`config.mk`:
```
export PLATFORM = asap7
export DESIGN_NAME = fptd_iter_ctrl_flat
export DESIGN_NICKNAME = d
export VERILOG_FILES = /design/src/rtl/fptd_pkg.sv /design/src/rtl/fptd_iter_ctrl_if.sv /design/src/rtl/fptd_et_detect.sv /design/src/rtl/fptd_iter_ctrl.sv /design/src/flat_wrapper.sv
export SDC_FILE = /design/constraint.sdc
export NUM_CORES = 1
export LEC_CHECK = 0
export BUFFER_PORTS_ARGS = -buffer_cell BUFx2_ASAP7_75t_R
export CORE_MARGIN = 3
export CORE_UTILIZATION = 57
export CORNER = WC
export DETAILED_ROUTE_END_ITERATION = 16
export GPL_TIMING_DRIVEN = 0
export MAX_ROUTING_LAYER = M5
export PLACE_DENSITY = 0.87
export SLEW_MARGIN = 20
export SYNTH_ARGS = -nofsm -noshare
export SYNTH_HDL_FRONTEND = slang
export SYNTH_HIERARCHICAL = 1
export SYNTH_MINIMUM_KEEP_SIZE = 0
export SYNTH_SLANG_ARGS = --single-unit
```
`constraint.sdc`:
```
# times in ps, capacitances in fF
create_clock -name Clock -period 500 [get_ports Clock]
set_clock_uncertainty 15 [all_clocks]
set_input_delay 50 -clock Clock [delete_from_list [all_inputs] [get_ports Clock]]
set_output_delay 50 -clock Clock [all_outputs]
set_load 5 [all_outputs]
```
`src/rtl/fptd_pkg.sv`:
```
// Shared types and constants for the turbo decoder iteration scheduler.
package fptd_pkg;

    localparam int unsigned DEF_MAX_ITER = 16;
    localparam int unsigned DEF_ET_RUNS  = 2;

    typedef enum logic [2:0] {
        IDLE  = 3'd0,
        CLEAR = 3'd1,
        ODD   = 3'd2,
        EVEN  = 3'd3,
        DONE  = 3'd4
    } fptd_state_e;

    // Registered Moore outputs of the scheduler
    typedef struct packed {
        logic ready;
        logic nclear;
        logic en_odd;
        logic en_even;
        logic busy;
        logic out_valid;
    } fptd_outs_t;

    // Counter width able to hold 0..max_iter
    function automatic int unsigned fptd_iter_w(input int unsigned max_iter);
        return $clog2(max_iter + 1);
    endfunction

    // Output pattern for a given state
    function automatic fptd_outs_t fptd_decode(input fptd_state_e st);
        fptd_outs_t o;
        o = '{ready: 1'b0, nclear: 1'b1, en_odd: 1'b0, en_even: 1'b0,
              busy: 1'b0, out_valid: 1'b0};
        case (st)
            IDLE:    o.ready     = 1'b1;
            CLEAR:   begin o.nclear  = 1'b0; o.busy = 1'b1; end
            ODD:     begin o.en_odd  = 1'b1; o.busy = 1'b1; end
            EVEN:    begin o.en_even = 1'b1; o.busy = 1'b1; end
            DONE:    o.out_valid = 1'b1;
            default: o.ready     = 1'b1;
        endcase
        return o;
    endfunction

endpackage

```
`src/rtl/fptd_iter_ctrl_if.sv`:
```
// Control/handshake bundle between frame loader, scheduler and downstream.
interface fptd_iter_ctrl_if #(
    parameter int unsigned ITER_W = fptd_pkg::fptd_iter_w(fptd_pkg::DEF_MAX_ITER)
) ();
    import fptd_pkg::*;

    logic              Start;
    logic              Ready;
    logic [ITER_W-1:0] CfgIter;
    logic              CfgEtEn;
    logic              Abort;
    logic              Stable;
    logic              nClear;
    logic              EnOdd;
    logic              EnEven;
    logic              Busy;
    logic [ITER_W-1:0] IterCount;
    logic              EarlyStop;
    logic              OutValid;
    logic              OutReady;

    // Loader / downstream side
    modport master (
        output Start, CfgIter, CfgEtEn, Abort, Stable, OutReady,
        input  Ready, nClear, EnOdd, EnEven, Busy, IterCount, EarlyStop, OutValid
    );

    // Scheduler side
    modport slave (
        input  Start, CfgIter, CfgEtEn, Abort, Stable, OutReady,
        output Ready, nClear, EnOdd, EnEven, Busy, IterCount, EarlyStop, OutValid
    );

endinterface

```
`src/rtl/fptd_et_detect.sv`:
```
// Saturating counter of consecutive stable iterations for early termination.
module fptd_et_detect #(
    parameter int unsigned ET_RUNS = 2
) (
    input  logic Clock,
    input  logic Reset,
    input  logic clr,
    input  logic step,
    input  logic stable,
    output logic hit_c
);
    localparam int unsigned    RUN_W   = $clog2(ET_RUNS + 1);
    localparam logic [RUN_W-1:0] RUN_MAX = RUN_W'(ET_RUNS);

    logic [RUN_W-1:0] run;

    // Count stable iterations, restart on any unstable one
    always_ff @(posedge Clock or posedge Reset) begin
        if (Reset) begin
            run <= '0;
        end else if (clr) begin
            run <= '0;
        end else if (step) begin
            if (!stable)
                run <= '0;
            else if (run != RUN_MAX)
                run <= run + RUN_W'(1);
        end
    end

    // Threshold reached counting the iteration being closed now
    assign hit_c = stable && ((32'(run) + 32'd1) >= ET_RUNS);

endmodule

```
`src/rtl/fptd_iter_ctrl.sv`:
```
// Iteration scheduler for the fully parallel turbo decoder PE array.
module fptd_iter_ctrl import fptd_pkg::*; #(
    parameter int unsigned MAX_ITER = DEF_MAX_ITER,
    parameter int unsigned ET_RUNS  = DEF_ET_RUNS
) (
    input logic             Clock,
    input logic             Reset,
    fptd_iter_ctrl_if.slave bus
);
    localparam int unsigned       ITER_W  = fptd_iter_w(MAX_ITER);
    localparam logic [ITER_W-1:0] LIM_MAX = ITER_W'(MAX_ITER);

    fptd_state_e       state;
    fptd_outs_t        outs;
    logic [ITER_W-1:0] limit;
    logic [ITER_W-1:0] iter_cnt;
    logic              et_en;
    logic              early;

    logic [ITER_W-1:0] cfg_lim_c;
    logic [ITER_W-1:0] iter_inc_c;
    logic              last_iter_c;
    logic              accept_c;
    logic              et_step_c;
    logic              et_hit_c;

    // Clamp the requested limit into 1..MAX_ITER
    always_comb begin
        cfg_lim_c = bus.CfgIter;
        if (bus.CfgIter == '0)
            cfg_lim_c = ITER_W'(1);
        else if (32'(bus.CfgIter) > MAX_ITER)
            cfg_lim_c = LIM_MAX;
    end

    // Iteration bookkeeping and handshake qualifiers
    always_comb begin
        iter_inc_c  = iter_cnt + ITER_W'(1);
        last_iter_c = (iter_inc_c == limit);
        accept_c    = (state == IDLE) && bus.Start && !bus.Abort;
        et_step_c   = (state == EVEN) && !bus.Abort;
    end

    fptd_et_detect #(
        .ET_RUNS (ET_RUNS)
    ) u_et (
        .Clock  (Clock),
        .Reset  (Reset),
        .clr    (accept_c),
        .step   (et_step_c),
        .stable (bus.Stable),
        .hit_c  (et_hit_c)
    );

    // Scheduler FSM with registered outputs, counter and config latches
    always_ff @(posedge Clock or posedge Reset) begin
        if (Reset) begin
            state    <= IDLE;
            outs     <= fptd_decode(IDLE);
            limit    <= ITER_W'(1);
            iter_cnt <= '0;
            et_en    <= 1'b0;
            early    <= 1'b0;
        end else if (bus.Abort && (state != IDLE)) begin
            state <= IDLE;
            outs  <= fptd_decode(IDLE);
        end else begin
            case (state)
                IDLE: begin
                    if (accept_c) begin
                        state    <= CLEAR;
                        outs     <= fptd_decode(CLEAR);
                        limit    <= cfg_lim_c;
                        et_en    <= bus.CfgEtEn;
                        iter_cnt <= '0;
                        early    <= 1'b0;
                    end
                end
                CLEAR: begin
                    state <= ODD;
                    outs  <= fptd_decode(ODD);
                end
                ODD: begin
                    state <= EVEN;
                    outs  <= fptd_decode(EVEN);
                end
                EVEN: begin
                    iter_cnt <= iter_inc_c;
                    if (last_iter_c) begin
                        state <= DONE;
                        outs  <= fptd_decode(DONE);
                        early <= 1'b0;
                    end else if (et_en && et_hit_c) begin
                        state <= DONE;
                        outs  <= fptd_decode(DONE);
                        early <= 1'b1;
                    end else begin
                        state <= ODD;
                        outs  <= fptd_decode(ODD);
                    end
                end
                DONE: begin
                    if (bus.OutReady) begin
                        state <= IDLE;
                        outs  <= fptd_decode(IDLE);
                    end
                end
                default: begin
                    state <= IDLE;
                    outs  <= fptd_decode(IDLE);
                end
            endcase
        end
    end

    // Drive the bus from the registered outputs
    assign bus.Ready     = outs.ready;
    assign bus.nClear    = outs.nclear;
    assign bus.EnOdd     = outs.en_odd;
    assign bus.EnEven    = outs.en_even;
    assign bus.Busy      = outs.busy;
    assign bus.OutValid  = outs.out_valid;
    assign bus.IterCount = iter_cnt;
    assign bus.EarlyStop = early;

endmodule

```
`src/flat_wrapper.sv`:
```
// flat-port wrapper written by rule: the top's interface ports become plain ports
module fptd_iter_ctrl_flat import fptd_pkg::*;
#(
    parameter int unsigned MAX_ITER = DEF_MAX_ITER,
    parameter int unsigned ET_RUNS  = DEF_ET_RUNS
)
  (Clock, Reset, bus_Start, bus_CfgIter, bus_CfgEtEn, bus_Abort, bus_Stable, bus_OutReady, bus_Ready, bus_nClear, bus_EnOdd, bus_EnEven, bus_Busy, bus_IterCount, bus_EarlyStop, bus_OutValid);
  fptd_iter_ctrl_if #(.ITER_W((fptd_iter_w((16))))) bus_i ();
  input logic Clock;
  input logic Reset;
  input wire logic [$bits(bus_i.Start)-1:0] bus_Start;
  input wire logic [$bits(bus_i.CfgIter)-1:0] bus_CfgIter;
  input wire logic [$bits(bus_i.CfgEtEn)-1:0] bus_CfgEtEn;
  input wire logic [$bits(bus_i.Abort)-1:0] bus_Abort;
  input wire logic [$bits(bus_i.Stable)-1:0] bus_Stable;
  input wire logic [$bits(bus_i.OutReady)-1:0] bus_OutReady;
  output wire logic [$bits(bus_i.Ready)-1:0] bus_Ready;
  output wire logic [$bits(bus_i.nClear)-1:0] bus_nClear;
  output wire logic [$bits(bus_i.EnOdd)-1:0] bus_EnOdd;
  output wire logic [$bits(bus_i.EnEven)-1:0] bus_EnEven;
  output wire logic [$bits(bus_i.Busy)-1:0] bus_Busy;
  output wire logic [$bits(bus_i.IterCount)-1:0] bus_IterCount;
  output wire logic [$bits(bus_i.EarlyStop)-1:0] bus_EarlyStop;
  output wire logic [$bits(bus_i.OutValid)-1:0] bus_OutValid;
  assign bus_i.Start = bus_Start;
  assign bus_i.CfgIter = bus_CfgIter;
  assign bus_i.CfgEtEn = bus_CfgEtEn;
  assign bus_i.Abort = bus_Abort;
  assign bus_i.Stable = bus_Stable;
  assign bus_i.OutReady = bus_OutReady;
  assign bus_Ready = bus_i.Ready;
  assign bus_nClear = bus_i.nClear;
  assign bus_EnOdd = bus_i.EnOdd;
  assign bus_EnEven = bus_i.EnEven;
  assign bus_Busy = bus_i.Busy;
  assign bus_IterCount = bus_i.IterCount;
  assign bus_EarlyStop = bus_i.EarlyStop;
  assign bus_OutValid = bus_i.OutValid;
  fptd_iter_ctrl #(.MAX_ITER(MAX_ITER), .ET_RUNS(ET_RUNS)) u_core (.Clock(Clock), .Reset(Reset), .bus(bus_i));
endmodule
```
-- After elaboration in Yosys (flattened, before gate mapping)
Index checks and enable logic that the tools add are counted.
- input bits: 12
- logic and storage cells: 70
- output and inout port bits: 12
- register bits: 23
- multiplexer cells: 24
- reduce and logical (&&, ||, !) cells: 17
- add/sub/neg operators: 3
- magnitude comparators: 2
- bitwise logic cells: 1
- equal/unequal tests: 11
- operators with widths (operator ; count):
    $pmux W6 S5 ; 1
    $mux W6 ; 4
    $mux W3 ; 5
    $mux W5 ; 3
    $pmux W3 S5 ; 1
    $pmux W5 S2 ; 1
    $ne A3 B2 Y1 const B ; 3
    $mux W2 ; 4
    $eq A3 B2 Y1 const B ; 2
    $logic_and A1 B1 Y1 ; 6
    $reduce_and A3 Y1 ; 2
    $add A5 B1 Y5 const B ; 1
    $eq A5 B5 Y1 ; 1
    $gt A5 B5 Y1 const B ; 1
    $logic_not A5 Y1 ; 1
    $mux W4 ; 1
    $reduce_and A2 Y1 ; 2
    $reduce_and A4 Y1 ; 1
    $reduce_bool A2 Y1 ; 2
    $add A2 B1 Y3 const B ; 1
    $eq A3 B1 Y1 const B ; 1
    $eq A3 B3 Y1 const B ; 1
    $ge A3 B2 Y1 const B ; 1
    $logic_not A3 Y1 ; 1
    9 further kinds ; 11

-- Depth between registers and ports, before layout
Gate-level depths: netlist of the first run.
- word-level depth: 8
- depth in mapped cells: 7
- depth with buffers taken out: 7

-- Hierarchy
The synthesis of the first run kept the hierarchy.
- by module, submodules not included (module ; area an instance (um^2) ; sequential area each (um^2) ; instances ; cells each):
    fptd_iter_ctrl ; 18.035 ; 7.582 ; 1 ; 131
    fptd_et_detect ; 1.837 ; 0.758 ; 1 ; 16

-- Least setup slack after synthesis of the first run
No wires, ideal clock.
- path kind: register to register
- from: reg u_core.iter_cnt[2] (netlist: u_core/bus.IterCount[2])
- to: reg u_core.early (netlist: u_core/bus.EarlyStop)
- stages on the path, launching flop included: 7
- setup slack: 95.4 ps
- required time: 452.0 ps
- buffers on the path: 1
- setup time: 33.0 ps
- arrival time: 356.6 ps
- cell sequence: DFFASRHQNx1 -> OR4x1 -> XNOR2x1 -> NAND2x1 -> AO21x1 -> OA211x2 -> BUFx3
- word-level cells in the longest chain between the ends: 4
- elaborated cells on any way between the ends: 6
- classes of those cells: 1 x add/sub; 2 x eq/ne; 2 x mux; 1 x reduce/logical
- ends and longest elaborated chain (element ; line ; source):
    start, declared ; fptd_iter_ctrl.sv:16 ; logic [ITER_W-1:0] iter_cnt;
    start signal, assigned ; fptd_iter_ctrl.sv:88 ; iter_cnt <= iter_inc_c;
    $add A5 B1 Y5 * ; fptd_iter_ctrl.sv:38 ; iter_inc_c = iter_cnt + ITER_W'(1);
    $eq A5 B5 Y1 * ; fptd_iter_ctrl.sv:39 ; last_iter_c = (iter_inc_c == limit);
    $ne A3 B2 Y1 (no line) or $mux W1 (tied branches) ; n/a ;
    $reduce_and A4 Y1 (no line) or $pmux W1 S2 (tied branches) ; n/a ;
    end signal, assigned ; fptd_iter_ctrl.sv:63 ; early <= 1'b0;
    end signal, assigned ; fptd_iter_ctrl.sv:76 ; early <= 1'b0;
    end signal, assigned ; fptd_iter_ctrl.sv:92 ; early <= 1'b0;
    end, declared ; fptd_iter_ctrl.sv:18 ; logic early;
Mark *: on every way between the ends. The rest lies on a longest branch, timed or not.
A chain may end at the register's enable or synchronous reset.

-- Final worst setup path of the first run
Same ends and word-level chain as after synthesis.

==> results by stage, run 1 <==
Die:
- The floorplan step defined a die boundary enclosing around 140 um^2.
- The die is 11.90 um wide.
- The vertical die dimension is 11.90 um.
- The area inside the core boundary is between 30 and 40 um^2.
- 24 I/O pins were placed.
- The number of placement rows is 20.
- For this configuration, the core starts out at a cell density of 0.6310.

Pwr:
- In this run the power density over the cells is between 8000 and 9000 nW/um^2.
- The worst-case vdd ir drop is around 5.4 mV.
- The static leakage is approximately 0.26 uW.

Synth:
- After synthesis, the mean cell area works out to approximately 0.14 um^2.
- The predominant post-synthesis flop cell is DFFASRHQNx1_ASAP7_75t_R.
- The instance count of the mapped netlist is between 100 and 150.
- The number of synthesized register bits is 22.
- The compound-gate portion of the synthesized area came to 0.1974.
- The synthesized area is around 20 um^2.
- The distinct cell type count after synthesis is 35.
- Of the total synthesized cell area, the portion taken by full adders, half adders and majority gates is 0.
- Of the total synthesized cell area, the portion taken by XOR and XNOR cells is 0.06676.
- Of the synthesized area, sequential elements account for 0.4197.
- The synthesized-area fraction occupied by and/or/nand/nor cells is 0.2076.
- After synthesis, the share of flip-flops with an asynchronous set or reset is 1.000.
- During synthesis, Yosys emitted a total of 34 warnings.
- By area, the combinational part of the netlist is dominated by simple AND/OR/NAND/NOR gates.

Global routing:
- The number of global-route vias before repair is 1281.
- The global-route usage over all layers is 0.04377.
- Summed over all layers, the global routing overflow is 0.
- Entering global routing, the biggest net connects 21 pins.
- The global-route wire length before repair is around 610 um.

Cells and area:
- The filler cells instantiated in the layout total 149.
- At the end of the flow the core is filled with cells to 0.7829.
- Of the cells placed in the final design, the portion with a size suffix greater than 1 is 0.3793.
- The antenna diode count is 0.
- After the last flow step, the layout net total stands at roughly 220.
- The signed area change from the synthesized netlist to the final layout is 24.06%.
- The number of cells in the finished layout apart from fillers is around 240.

Critical path:
- The signal arrival time at the worst endpoint is roughly 470 ps.
- The data required time of the worst path is roughly 530 ps.
- The worst setup path is of the flop to flop kind.
- Walking the worst path, the cells encountered are OR4x1 > XNOR2x1 > NAND2x1 > AO21x1 > OA211x2 > BUFx3.
- The largest driver fanout on the critical path is 6.
- In this run the critical register-to-register path is launched from u_core/bus.IterCount[2].
- The critical path startpoint category is a flop.
- The cell type of the slowest stage on the worst timing path is DFFASRHQNx1_ASAP7_75t_R.
- The worst setup path is captured at a flop.
- Tracing the worst setup path back leads to its startpoint at u_core/bus.IterCount[2].
- For this run, the slowest stage of the critical path takes 141 ps.

STA:
- In this run the tightest slew margin relative to its limit is 0.5643.
- In the post-route analysis, the smallest setup slack over all paths is approximately 60 ps.
- The final-report hold violation count was 0.
- The final setup violation count is 0.
- At the pin with the least slew margin, the transition time is between 100 and 150 ps.
- Setup repair after global routing left no endpoint under its margin.
- For the final routed database, the setup TNS stands at 0 ps.
- Dividing the final minimum period by the clock period gives 0.8805.
- Derived from the worst setup path, the maximum achievable clock frequency is 2271 MHz.
- The count of final max-slew check failures is 0.
- Subtracting the final worst setup slack from the clock period gives 440.3 ps.

Place:
- The instance count after placement with tap cells included is 230.
- At the placement stage, the worst setup path has a slack of 73.22 ps.
- Once detailed placement completed, the half-perimeter wirelength came to 307.7 um.
- Buffers placed on the I/O ports in this run total 23.
- The routability congestion estimate is 0.5242.

CTS:
- Buffers added to address setup during post-CTS repair amount to 0.
- The longest clock path from root to sink contains 2 buffers.
- The tree built by TritonCTS fans out to 22 sinks.
- The total CTS buffers is 3.
- TritonCTS built the clock tree.
- In this run the number of H-tree levels came out at 1.
- The clock latency at the later pin of the worst-skew pair is between 70 and 80 ps.
- The register clock-pin slew on the reported worst setup and hold paths is between 50 and 60 ps.
- The clock root buffer is BUFx2_ASAP7_75t_R.

Job:
- The tool flagged a number of max-cap violations equal to 0.

Drt:
- The starting DRC count in detailed routing is 28.
- The residual DRC count is 0.
- Dividing the detail-routed via count by the number of cells gives about 5.9.
- The final layout contains routed wiring with a total length of 392 um.
- The count of TritonRoute iterations in the first routing pass is 2.
- The detail-routed net length per standard cell is around 1.6 um.
- Summing over every cut layer, the via total after detailed routing is around 1400.
- The detail route stage leaves a number of antenna-violating nets equal to 0.

Hold path:
- The origin of the worst min-delay path is bus_CfgIter[0].
- The worst min-delay path category is primary input to flop.

Outcome:
- The run finished with clean final reports.
-- sequential cells by signal (all words and copies together) (netlist names) --
name and cells:
u_core/limit 5, u_core/bus.EnOdd 1, u_core/bus.IterCount 5, u_core/bus.Busy 1
u_core/bus.nClear 1, u_core/bus.Ready 1, u_core/state 3, u_core/bus.EnEven 1
u_core/u_et/run 2, u_core/bus.EarlyStop 1, u_core/et_en 1
-- stage by stage --
step           hold slack, ps  cell area [um^2]  total power, uW
2_1_floorplan           15.84             20.75            164.2
3_3_place_gp            44.31             23.59            181.3
3_5_place_dp            47.06             23.61            183.7
4_1_cts                 1.343             24.44            205.9
5_1_grt                0.5654             24.65            213.2
6_report                6.307             24.65            205.5
-- layout by cell type, fill, tap and decap left out --
cell,n
AO21x2_ASAP7_75t_R,1
AO32x1_ASAP7_75t_R,2
NOR2x1_ASAP7_75t_R,6
OR2x2_ASAP7_75t_R,2
XOR2x2_ASAP7_75t_R,1
DFFASRHQNx1_ASAP7_75t_R,22
AND5x1_ASAP7_75t_R,1
XNOR2x1_ASAP7_75t_R,2
AND3x1_ASAP7_75t_R,3
INVx1_ASAP7_75t_R,24
AND4x1_ASAP7_75t_R,3
OAI21x1_ASAP7_75t_R,6
BUFx8_ASAP7_75t_R,1
OA21x2_ASAP7_75t_R,10
OAI22x1_ASAP7_75t_R,2
NOR2x2_ASAP7_75t_R,1
BUFx3_ASAP7_75t_R,1
AO21x1_ASAP7_75t_R,13
OA211x2_ASAP7_75t_R,2
NAND2x1_ASAP7_75t_R,7
AND3x2_ASAP7_75t_R,1
INVx8_ASAP7_75t_R,1
OR4x2_ASAP7_75t_R,1
XOR2x1_ASAP7_75t_R,1
AOI221x1_ASAP7_75t_R,1
INVx6_ASAP7_75t_R,1
TIEHIx1_ASAP7_75t_R,22
BUFx12f_ASAP7_75t_R,1
INVx2_ASAP7_75t_R,3
NAND2x2_ASAP7_75t_R,1
XNOR2x2_ASAP7_75t_R,4
AND2x2_ASAP7_75t_R,7
BUFx2_ASAP7_75t_R,37
INVx5_ASAP7_75t_R,1
OR3x1_ASAP7_75t_R,8
OR4x1_ASAP7_75t_R,3
-- logic make-up after synthesis --
logic type / Yosys count
xor+xnor: 8
buf+inv: 34
flops: 22
simple gates: 44
compound gates: 37
other cells: 2
-- metal layers --
metal	wire [um]	part of all wire	GRT usage	vias up
M7	0	0	-	-
M6	0	0	-	0
M5	15	0.038	0.007574	0
M4	46	0.12	0.02009	15
M3	195	0.50	0.06565	85
M2	135	0.34	0.07015	764
M1	-	-	-	567
-- area by class of cell --
| class | count | area [um^2] | area share |
|---|---|---|---|
| Clock buffer | 4 | 0.3937 | 0.01597 |
| Sequential cell | 22 | 8.340 | 0.3383 |
| Timing Repair Buffer | 32 | 2.333 | 0.09462 |
| Tap cell | 40 | 1.166 | 0.04731 |
| Buffer | 4 | 0.4957 | 0.02011 |
| Inverter | 30 | 1.589 | 0.06446 |
| Tie cell | 22 | 0.9623 | 0.03903 |
| Multi-Input combinational cell | 89 | 9.375 | 0.3802 |
-- final timing paths --
| check | to | cells after the start | slack, ps |
|---|---|---|---|
| hold reg to reg | u_core/limit[3] | 1 | 73 |
| setup / recovery | u_core/bus.EarlyStop | 6 | 60 |
| hold / removal | u_core/limit[0] | 4 | 6 |
| min in group asynchronous | u_core/u_et/run[0] | 4 | 11 |
| max in group asynchronous | u_core/limit[0] | 3 | 378 |
| setup reg to reg | u_core/bus.EarlyStop | 6 | 60 |
-- critical path: cells and delay by family, from the launching register on --
kind,cells,cell delay (ps)
AOI/OAI and AO/OA,2,97
xor gates and xnor gates,1,39
buffers and inverters,1,24
DFF,1,141
and+or+nand+nor,2,99
-- where the power goes --
group	internal [uW]	switching [uW]
registers	59.2	17.8
clock network	10.1	12.5
logic	52.0	53.6
total	121	83.9
-- what timing repair did --
item                      CTS  global route
gates resized for setup     0             0
hold endpoints to repair   25             3
hold buffers                6             3
-- Yosys cell counts (3+ instances only) --
cell	instances	share of area
AND2x2_ASAP7_75t_R	7	0.031
AND3x1_ASAP7_75t_R	3	0.013
AO21x1_ASAP7_75t_R	13	0.057
AND4x1_ASAP7_75t_R	3	0.015
OR3x1_ASAP7_75t_R	8	0.035
OA21x2_ASAP7_75t_R	10	0.051
OR4x1_ASAP7_75t_R	3	0.015
DFFASRHQNx1_ASAP7_75t_R	22	0.42
OAI21x1_ASAP7_75t_R	6	0.035
XNOR2x2_ASAP7_75t_R	4	0.032
NAND2x1_ASAP7_75t_R	7	0.031
NOR2x1_ASAP7_75t_R	6	0.026
INVx1_ASAP7_75t_R	25	0.055
(Power assumes the default switching activity.)
==> inputs of run 2 (changes only) <==
Settings changed: CORE_UTILIZATION 57 to 34, PLACE_DENSITY 0.87 to 0.6.
==> run 2 against run 1 <==
Compared with the run above:
- die area is 31% higher
- register-to-register slack about the same
- combinational power about the same
- clock power is essentially flat
- critical endpoint unchanged
- highest routed layer unchanged
==> results by stage, run 2 (synthesis results as in run 1) <==
Place:
- The routability congestion estimate is 0.5250 (+0.15%).
- The count of port buffers added during placement came to 23 (unchanged).
- The post-detailed-placement half-perimeter wirelength is 312.8 um (+1.7%).
- The worst slack after detailed placement is 68.76 ps (-4.468 ps).

STA:
- The post-route fraction of the period consumed by the critical path came to 0.8823 (+0.001724).
- The slack of the critical path is 58.87 ps (-0.8621 ps).
- The final hold slack is 3.155 ps (-3.152 ps).
- The worst-margin pin slew is 141.5 ps (+2.064 ps).
- The sum of negative setup slack came to 0 ps (unchanged).
- The final-report hold violation count is 0 (unchanged).
- The minimum clock period is 441.1 ps (+0.8621 ps).
- The final setup violation count was 0 (unchanged).
- Setup repair after global routing left no endpoint under its margin.
- The maximum frequency from static timing analysis is 2267 MHz (-0.20%).
- The count of final max-slew check failures is 0 (unchanged).
- The worst slew slack as a fraction of its limit is 0.5579 (-0.006451).

Global routing:
- The number of global-route vias before repair was 1231 (-3.9%).
- The global-route usage over all layers is 0.03386 (-0.009907).
- The global-route wire length before repair is 619 um (+0.98%).
- The total congestion overflow after global routing was 0 (unchanged).
- The maximum number of pins on one net before global-route repair is 21 (unchanged).

Hold path:
- The min-delay analysis places its worst path in the category primary input to flop.
- The number of instances on the worst hold path is 3 (-1).
- The path with the worst hold slack has its endpoint at u_core/limit[1].
- The origin of the worst min-delay path is bus_CfgIter[1].

Critical path:
- The worst setup path is captured at a flop.
- In this run the critical register-to-register path is captured at u_core/bus.EarlyStop.
- The data required time of the worst path is 530 ps (about the same).
- The largest driver fanout on the critical path was 6 (unchanged).
- The worst setup slack for register-to-register paths is 59 ps (about the same).
- The type of the worst setup path is flop to flop.
- The signal arrival time at the worst endpoint is 471 ps (about the same).
- STA classifies the critical path startpoint as a flop.
- The count of cells along the worst register-to-register path is 6 (unchanged).
- The launch instance of the worst register-to-register path is u_core/bus.IterCount[2].

CTS:
- The total CTS buffers was 3 (unchanged).
- The clock latency at the later pin of the worst-skew pair was 71 ps (about the same).
- The maximum clock insertion buffer count is 2 (unchanged).
- The cell sitting at the root of the clock tree is a BUFx2_ASAP7_75t_R.
- The total clock sinks is 22 (unchanged).
- The number of cells upsized or downsized after cts came to 0 (unchanged).
- The register clock-pin slew on the reported worst setup and hold paths is 60 ps (about the same).
- The number of levels in the clock H-tree is 1 (unchanged).
- The TritonCTS clock tree is built.

Pwr:
- The static leakage was 0.2575 uW (-0.36%).
- The combinational share of power is 0.514 (about the same).
- The cell-internal power is 121.3 uW (about the same).
- The switching power is 82.99 uW (-1.0%).
- The net switching fraction of the power is 0.4058 (-0.002375).
- The worst-case vdd ir drop is 1.346 mV (-75%).
- The proportion of power drawn by flip-flops and latches is 0.375 (about the same).
- The part of the total power dissipated in the clock network was 0.110 (about the same).
- The total power density per cell area is 8184 nW/um^2 (-1.8%).

Drt:
- The total wire length after detailed routing is 382 um (-2.6%).
- The starting DRC count in detailed routing is 14 (-50%).
- The vias after detailed routing is 1373 (-4.1%).
- The detail-routed net length per standard cell came to 1.492 um (-7.5%).
- The routed via count divided by cell count was 5.363 (-8.9%).
- The count of antenna-violating nets left after detailed routing is 0 (unchanged).
- The count of TritonRoute iterations in the first routing pass is 3 (+1).
- The residual DRC count is 0 (unchanged).

Cells and area:
- The antenna diode count is 0 (unchanged).
- The signed area change from the synthesized netlist to the final layout is 25.75%.
- In the layout the commonest cells are BUFx2_ASAP7_75t_R (36), INVx1_ASAP7_75t_R (24), DFFASRHQNx1_ASAP7_75t_R (22), TIEHIx1_ASAP7_75t_R (22), AO21x1_ASAP7_75t_R (13).
- The final core utilization came to 0.4502 (-0.3326).
- The most common cell after layout, fill and taps aside is BUFx2_ASAP7_75t_R.
- The share of final-layout standard cells stronger than drive strength 1 is 0.3762 (-0.003073).
- The count of nets after finishing is 215 (-0.46%).

Die:
- The number of placement rows is 27 (+35%).
- The width of the chip is 13.65 um (+15%).
- The area inside the core boundary is 55.51 um^2 (+76%).
- The number of placed I/O pins is 24 (unchanged).
- The initial standard-cell utilization of the core was 0.3580 (-0.2730).
- The vertical die dimension is 13.65 um (+15%).
- The die outline area is 186.2 um^2 (+31%).

Job:
- The number of max-cap violations was 0 (unchanged).

Outcome:
- The flow ran to the end, and the final reports show no timing, DRC or antenna violations.
==> run 2: worst max path at each step <==
stage,startpoint,to,slack [ps],cells past startpoint
after floorplan,u_core/bus.IterCount[2],u_core/bus.EarlyStop,95,6
after global placement,u_core/bus.IterCount[2],u_core/bus.EarlyStop,67,6
after detailed placement,u_core/bus.IterCount[2],u_core/bus.EarlyStop,69,6
after CTS,u_core/bus.IterCount[2],u_core/bus.EarlyStop,59,6
after global routing,u_core/bus.IterCount[2],u_core/bus.EarlyStop,46,6
final,u_core/bus.IterCount[2],u_core/bus.EarlyStop,59,6
==> run 2: area by class of cell <==
cell class                 instances  area, um^2
clock buffer                       4      0.3937
fill                             312       30.52
sequential                        22       8.340
multi-input combinational         89       9.375
timing repair buffer              31       2.260
tap                               54       1.575
inverter                          30       1.589
tie                               22      0.9623
buffer                             4      0.4957
==> run 2: timing repair <==
action / in CTS / in global routing
setup buffers: 0 / 0
endpoints found under the hold margin: 25 / 0
hold buffers: 8 / 0
==> run 2: stage by stage <==
step                std cells  power, uW  area, um^2
floorplan                 167      164.2       20.75
global placement          244      183.1       24.00
detailed placement        244      183.7       24.01
CTS                       256      206.5       24.99
global route              256      213.9       24.99
finish                    256      204.5       24.99
==> run 2: critical path, cell delays in order (launching register included) <==
cell	delay, ps
DFFASRHQNx1_ASAP7_75t_R	141
OR4x1_ASAP7_75t_R	80
XNOR2x1_ASAP7_75t_R	39
NAND2x1_ASAP7_75t_R	17
AO21x1_ASAP7_75t_R	46
OA211x2_ASAP7_75t_R	52
BUFx3_ASAP7_75t_R	24
==> run 2: power by group through the flow <==
stage	Combinational, uW	Clock [uW]	Sequential, uW
2_1_floorplan	88.6	0	75.6
3_3_place_gp	105	0	77.9
3_5_place_dp	106	0	78.2
4_1_cts	107	22.8	77.0
5_1_grt	112	24.2	78.2
6_report	105	22.6	76.8
==> run 2: layer usage <==
| layer | GRT usage | wire length (um) | vias to the layer above |
|---|---|---|---|
| M7 | - | 0 | - |
| M6 | - | 0 | 0 |
| M5 | 0.009681 | 17 | 0 |
| M4 | 0.01970 | 50 | 13 |
| M3 | 0.04496 | 163 | 48 |
| M2 | 0.05407 | 150 | 749 |
| M1 | - | - | 563 |
==> inputs of run 3 (changes only) <==
Settings changed: CAP_MARGIN set to 10, CORE_MARGIN 3 to 1.2, REMOVE_ABC_BUFFERS set to 1.
==> run 3 against run 2 <==
Compared with the run above:
- wire length decreased by 8.6%
- sequential share of layout area rose by 0.68 points
- first-iteration DRC count grew 140%
- worst setup slack worse by 0.70 ps
- count of clock-buffer cells in the layout unchanged
- via count increased by 0.95%
- cell area decreased by 2.0%
- register-to-register slack about the same
- critical path depth unchanged
- flip-flop and latch count unchanged
- largest cell class unchanged
==> results by stage, run 3 (synthesis results as in run 1) <==
Outcome:
- The flow ran to the end, and the final reports show no timing, DRC or antenna violations.

Critical path:
- The signal arrival time at the worst endpoint is 473 ps (about the same).
- The critical path startpoint category is a flop.
- By startpoint and endpoint, the worst setup path is classified as flop to flop.
- The data required time of the worst path came to 531 ps (about the same).
- The largest driver fanout on the critical path came to 11 (+5).
- The critical path capture point type is a flop.

Pwr:
- The switching power is 82.44 uW (-0.67%).
- The part of the total power dissipated in the clock network was 0.111 (about the same).
- The net switching fraction of the power is 0.4072 (+0.001376).
- The cell-internal power is 119.8 uW (-1.2%).
- The total power density per cell area was 8266 nW/um^2 (+1.0%).
- The worst-case vdd ir drop came to 1.485 mV (+10%).
- The static leakage is 0.2426 uW (-5.8%).
- The proportion of power drawn by flip-flops and latches came to 0.386 (+0.011).
- The combinational share of power is 0.503 (-0.011).

CTS:
- The clock latency at the later pin of the worst-skew pair is 71 ps (about the same).
- The total CTS buffers was 3 (unchanged).
- The register clock-pin slew on the reported worst setup and hold paths was 58 ps (-2 ps).
- The clock root buffer is BUFx2_ASAP7_75t_R.
- The number of buffers inserted by post-CTS setup repair is 0 (unchanged).
- The TritonCTS clock tree is built.
- The number of cells upsized or downsized after cts is 0 (unchanged).
- The total clock sinks was 22 (unchanged).
- The number of buffers added to fix hold violations after cts is 8 (unchanged).
- The maximum clock insertion buffer count is 2 (unchanged).
- The number of levels in the clock H-tree is 1 (unchanged).

Drt:
- The post-route M2 wirelength came to 144 um (-4.0%).
- The starting DRC count in detailed routing is 33 (+19).
- The total M4 wirelength after detailed routing came to 19 um (-62%).
- The count of antenna-violating nets left after detailed routing came to 0 (unchanged).
- The M3 layer wire length in the routed design was 170 um (+4.3%).
- The residual DRC count was 0 (unchanged).
- The detail-routed net length per standard cell is 1.385 um (-7.2%).
- Signal routing reaches up to M5.
- The routed via count divided by cell count is 5.500 (+2.5%).
- The total wire length after detailed routing is 349 um (-8.6%).
- The vias after detailed routing is 1386 (+0.95%).
- The count of TritonRoute iterations in the first routing pass is 3 (unchanged).

Global routing:
- The maximum number of pins on one net before global-route repair was 21 (unchanged).
- The global-route wire length before repair is 590 um (-4.7%).
- The total congestion overflow after global routing is 0 (unchanged).
- The global-route usage over all layers is 0.05904 (+0.02518).
- The number of global-route vias before repair is 1366 (+11%).

Die:
- The width of the chip is 10.05 um (-26%).
- The initial standard-cell utilization of the core is 0.3606 (+0.002560).
- The die outline area came to 100.9 um^2 (-46%).
- The area inside the core boundary came to 55.11 um^2 (-0.71%).
- The number of placement rows is 27 (unchanged).
- The number of placed I/O pins is 24 (unchanged).
- The vertical die dimension was 10.05 um (-26%).

Place:
- The placement-stage cell area is 23.52 um^2 (-2.1%).
- The routability congestion estimate came to 0.5454 (+3.9%).
- The post-detailed-placement half-perimeter wirelength is 273.9 um (-12%).
- The count of port buffers added during placement came to 23 (unchanged).
- The instance count after placement with tap cells included is 240 (-1.6%).

Cells and area:
- The most common cell after layout, fill and taps aside is BUFx2_ASAP7_75t_R.
- The number of cells in the finished layout apart from fillers is 252 (-1.6%).
- In the layout the commonest cells are BUFx2_ASAP7_75t_R (34), INVx1_ASAP7_75t_R (24), DFFASRHQNx1_ASAP7_75t_R (22), TIEHIx1_ASAP7_75t_R (22), AO21x1_ASAP7_75t_R (13).
- The share of final-layout standard cells stronger than drive strength 1 is 0.3636 (-0.01260).
- The count of nets after finishing is 211 (-1.9%).
- The signed area change from the synthesized netlist to the final layout is 23.25%.
- The final instance area was 24.49 um^2 (-2.0%).
- The antenna diode count is 0 (unchanged).

Job:
- The number of max-cap violations was 0 (unchanged).

STA:
- The sum of negative setup slack is 0 ps (unchanged).
- The worst-margin pin slew is 161.9 ps (+20.39 ps).
- The final setup violation count is 0 (unchanged).
- The final-report hold violation count was 0 (unchanged).
- The final hold slack came to 3.646 ps (+0.4905 ps).
- The post-route fraction of the period consumed by the critical path is 0.8837 (+0.001391).
- The count of final max-slew check failures is 0 (unchanged).
- The maximum frequency from static timing analysis came to 2263 MHz (-0.16%).
- The minimum clock period came to 441.8 ps (+0.6953 ps).
- Setup repair after global routing left no endpoint under its margin.
- The worst slew slack as a fraction of its limit came to 0.4942 (-0.06371).

Hold path:
- The worst min-delay path category is primary input to flop.
## run 3: worst max-delay path, stage by stage (launching register included)
cell                     delay (ps)
DFFASRHQNx1_ASAP7_75t_R         163
INVx8_ASAP7_75t_R                30
OR4x2_ASAP7_75t_R                86
INVx6_ASAP7_75t_R                29
AND2x2_ASAP7_75t_R               38
OA21x2_ASAP7_75t_R               32
AO21x2_ASAP7_75t_R               23
## run 3: power groups by stage
stage / logic [uW] / registers (uW) / clock network, uW
after floorplan: 85.6 / 76.7 / 0
after global placement: 101 / 79.5 / 0
after detailed placement: 102 / 79.7 / 0
after CTS: 103 / 78.4 / 23.0
after global routing: 107 / 79.9 / 24.1
final: 102 / 78.2 / 22.4
## run 3: final timing paths
path | startpoint | endpoint | slack, ps | depth (start not counted)
max reg2reg | u_core/state[2] | u_core/bus.IterCount[1] | 58 | 6
max | u_core/state[2] | u_core/bus.IterCount[1] | 58 | 6
max in group asynchronous | Reset | u_core/bus.Ready | 374 | 3
min | bus_CfgIter[1] | u_core/limit[1] | 4 | 3
min in group asynchronous | Reset | u_core/u_et/run[0] | 11 | 4
min reg2reg | u_core/limit[3] | u_core/limit[3] | 70 | 1
## run 3: per-stage QoR
stage	total power, uW	util	setup WS [ps]
6_report	202.5	0.4444	58.17
3_3_place_gp	180.5	0.4265	68.96
3_5_place_dp	181.3	0.4267	69.57
2_1_floorplan	162.3	-	79.02
5_1_grt	211.4	0.4444	46.70
4_1_cts	204.0	0.4444	59.47
## run 3: area by class of cell
type	instances	area, um^2
fill	303	30.62
multi-input combinational	89	9.375
sequential	22	8.340
timing repair buffer	31	2.260
inverter	30	1.589
tap	54	1.575
tie	22	0.9623
clock buffer	4	0.3937
## run 3: layer usage
metal,up-vias,GRT usage
M1,556,-
M2,761,0.09703
M3,51,0.09204
M4,18,0.01420
M5,0,0.01728
M6,0,-
M7,-,-
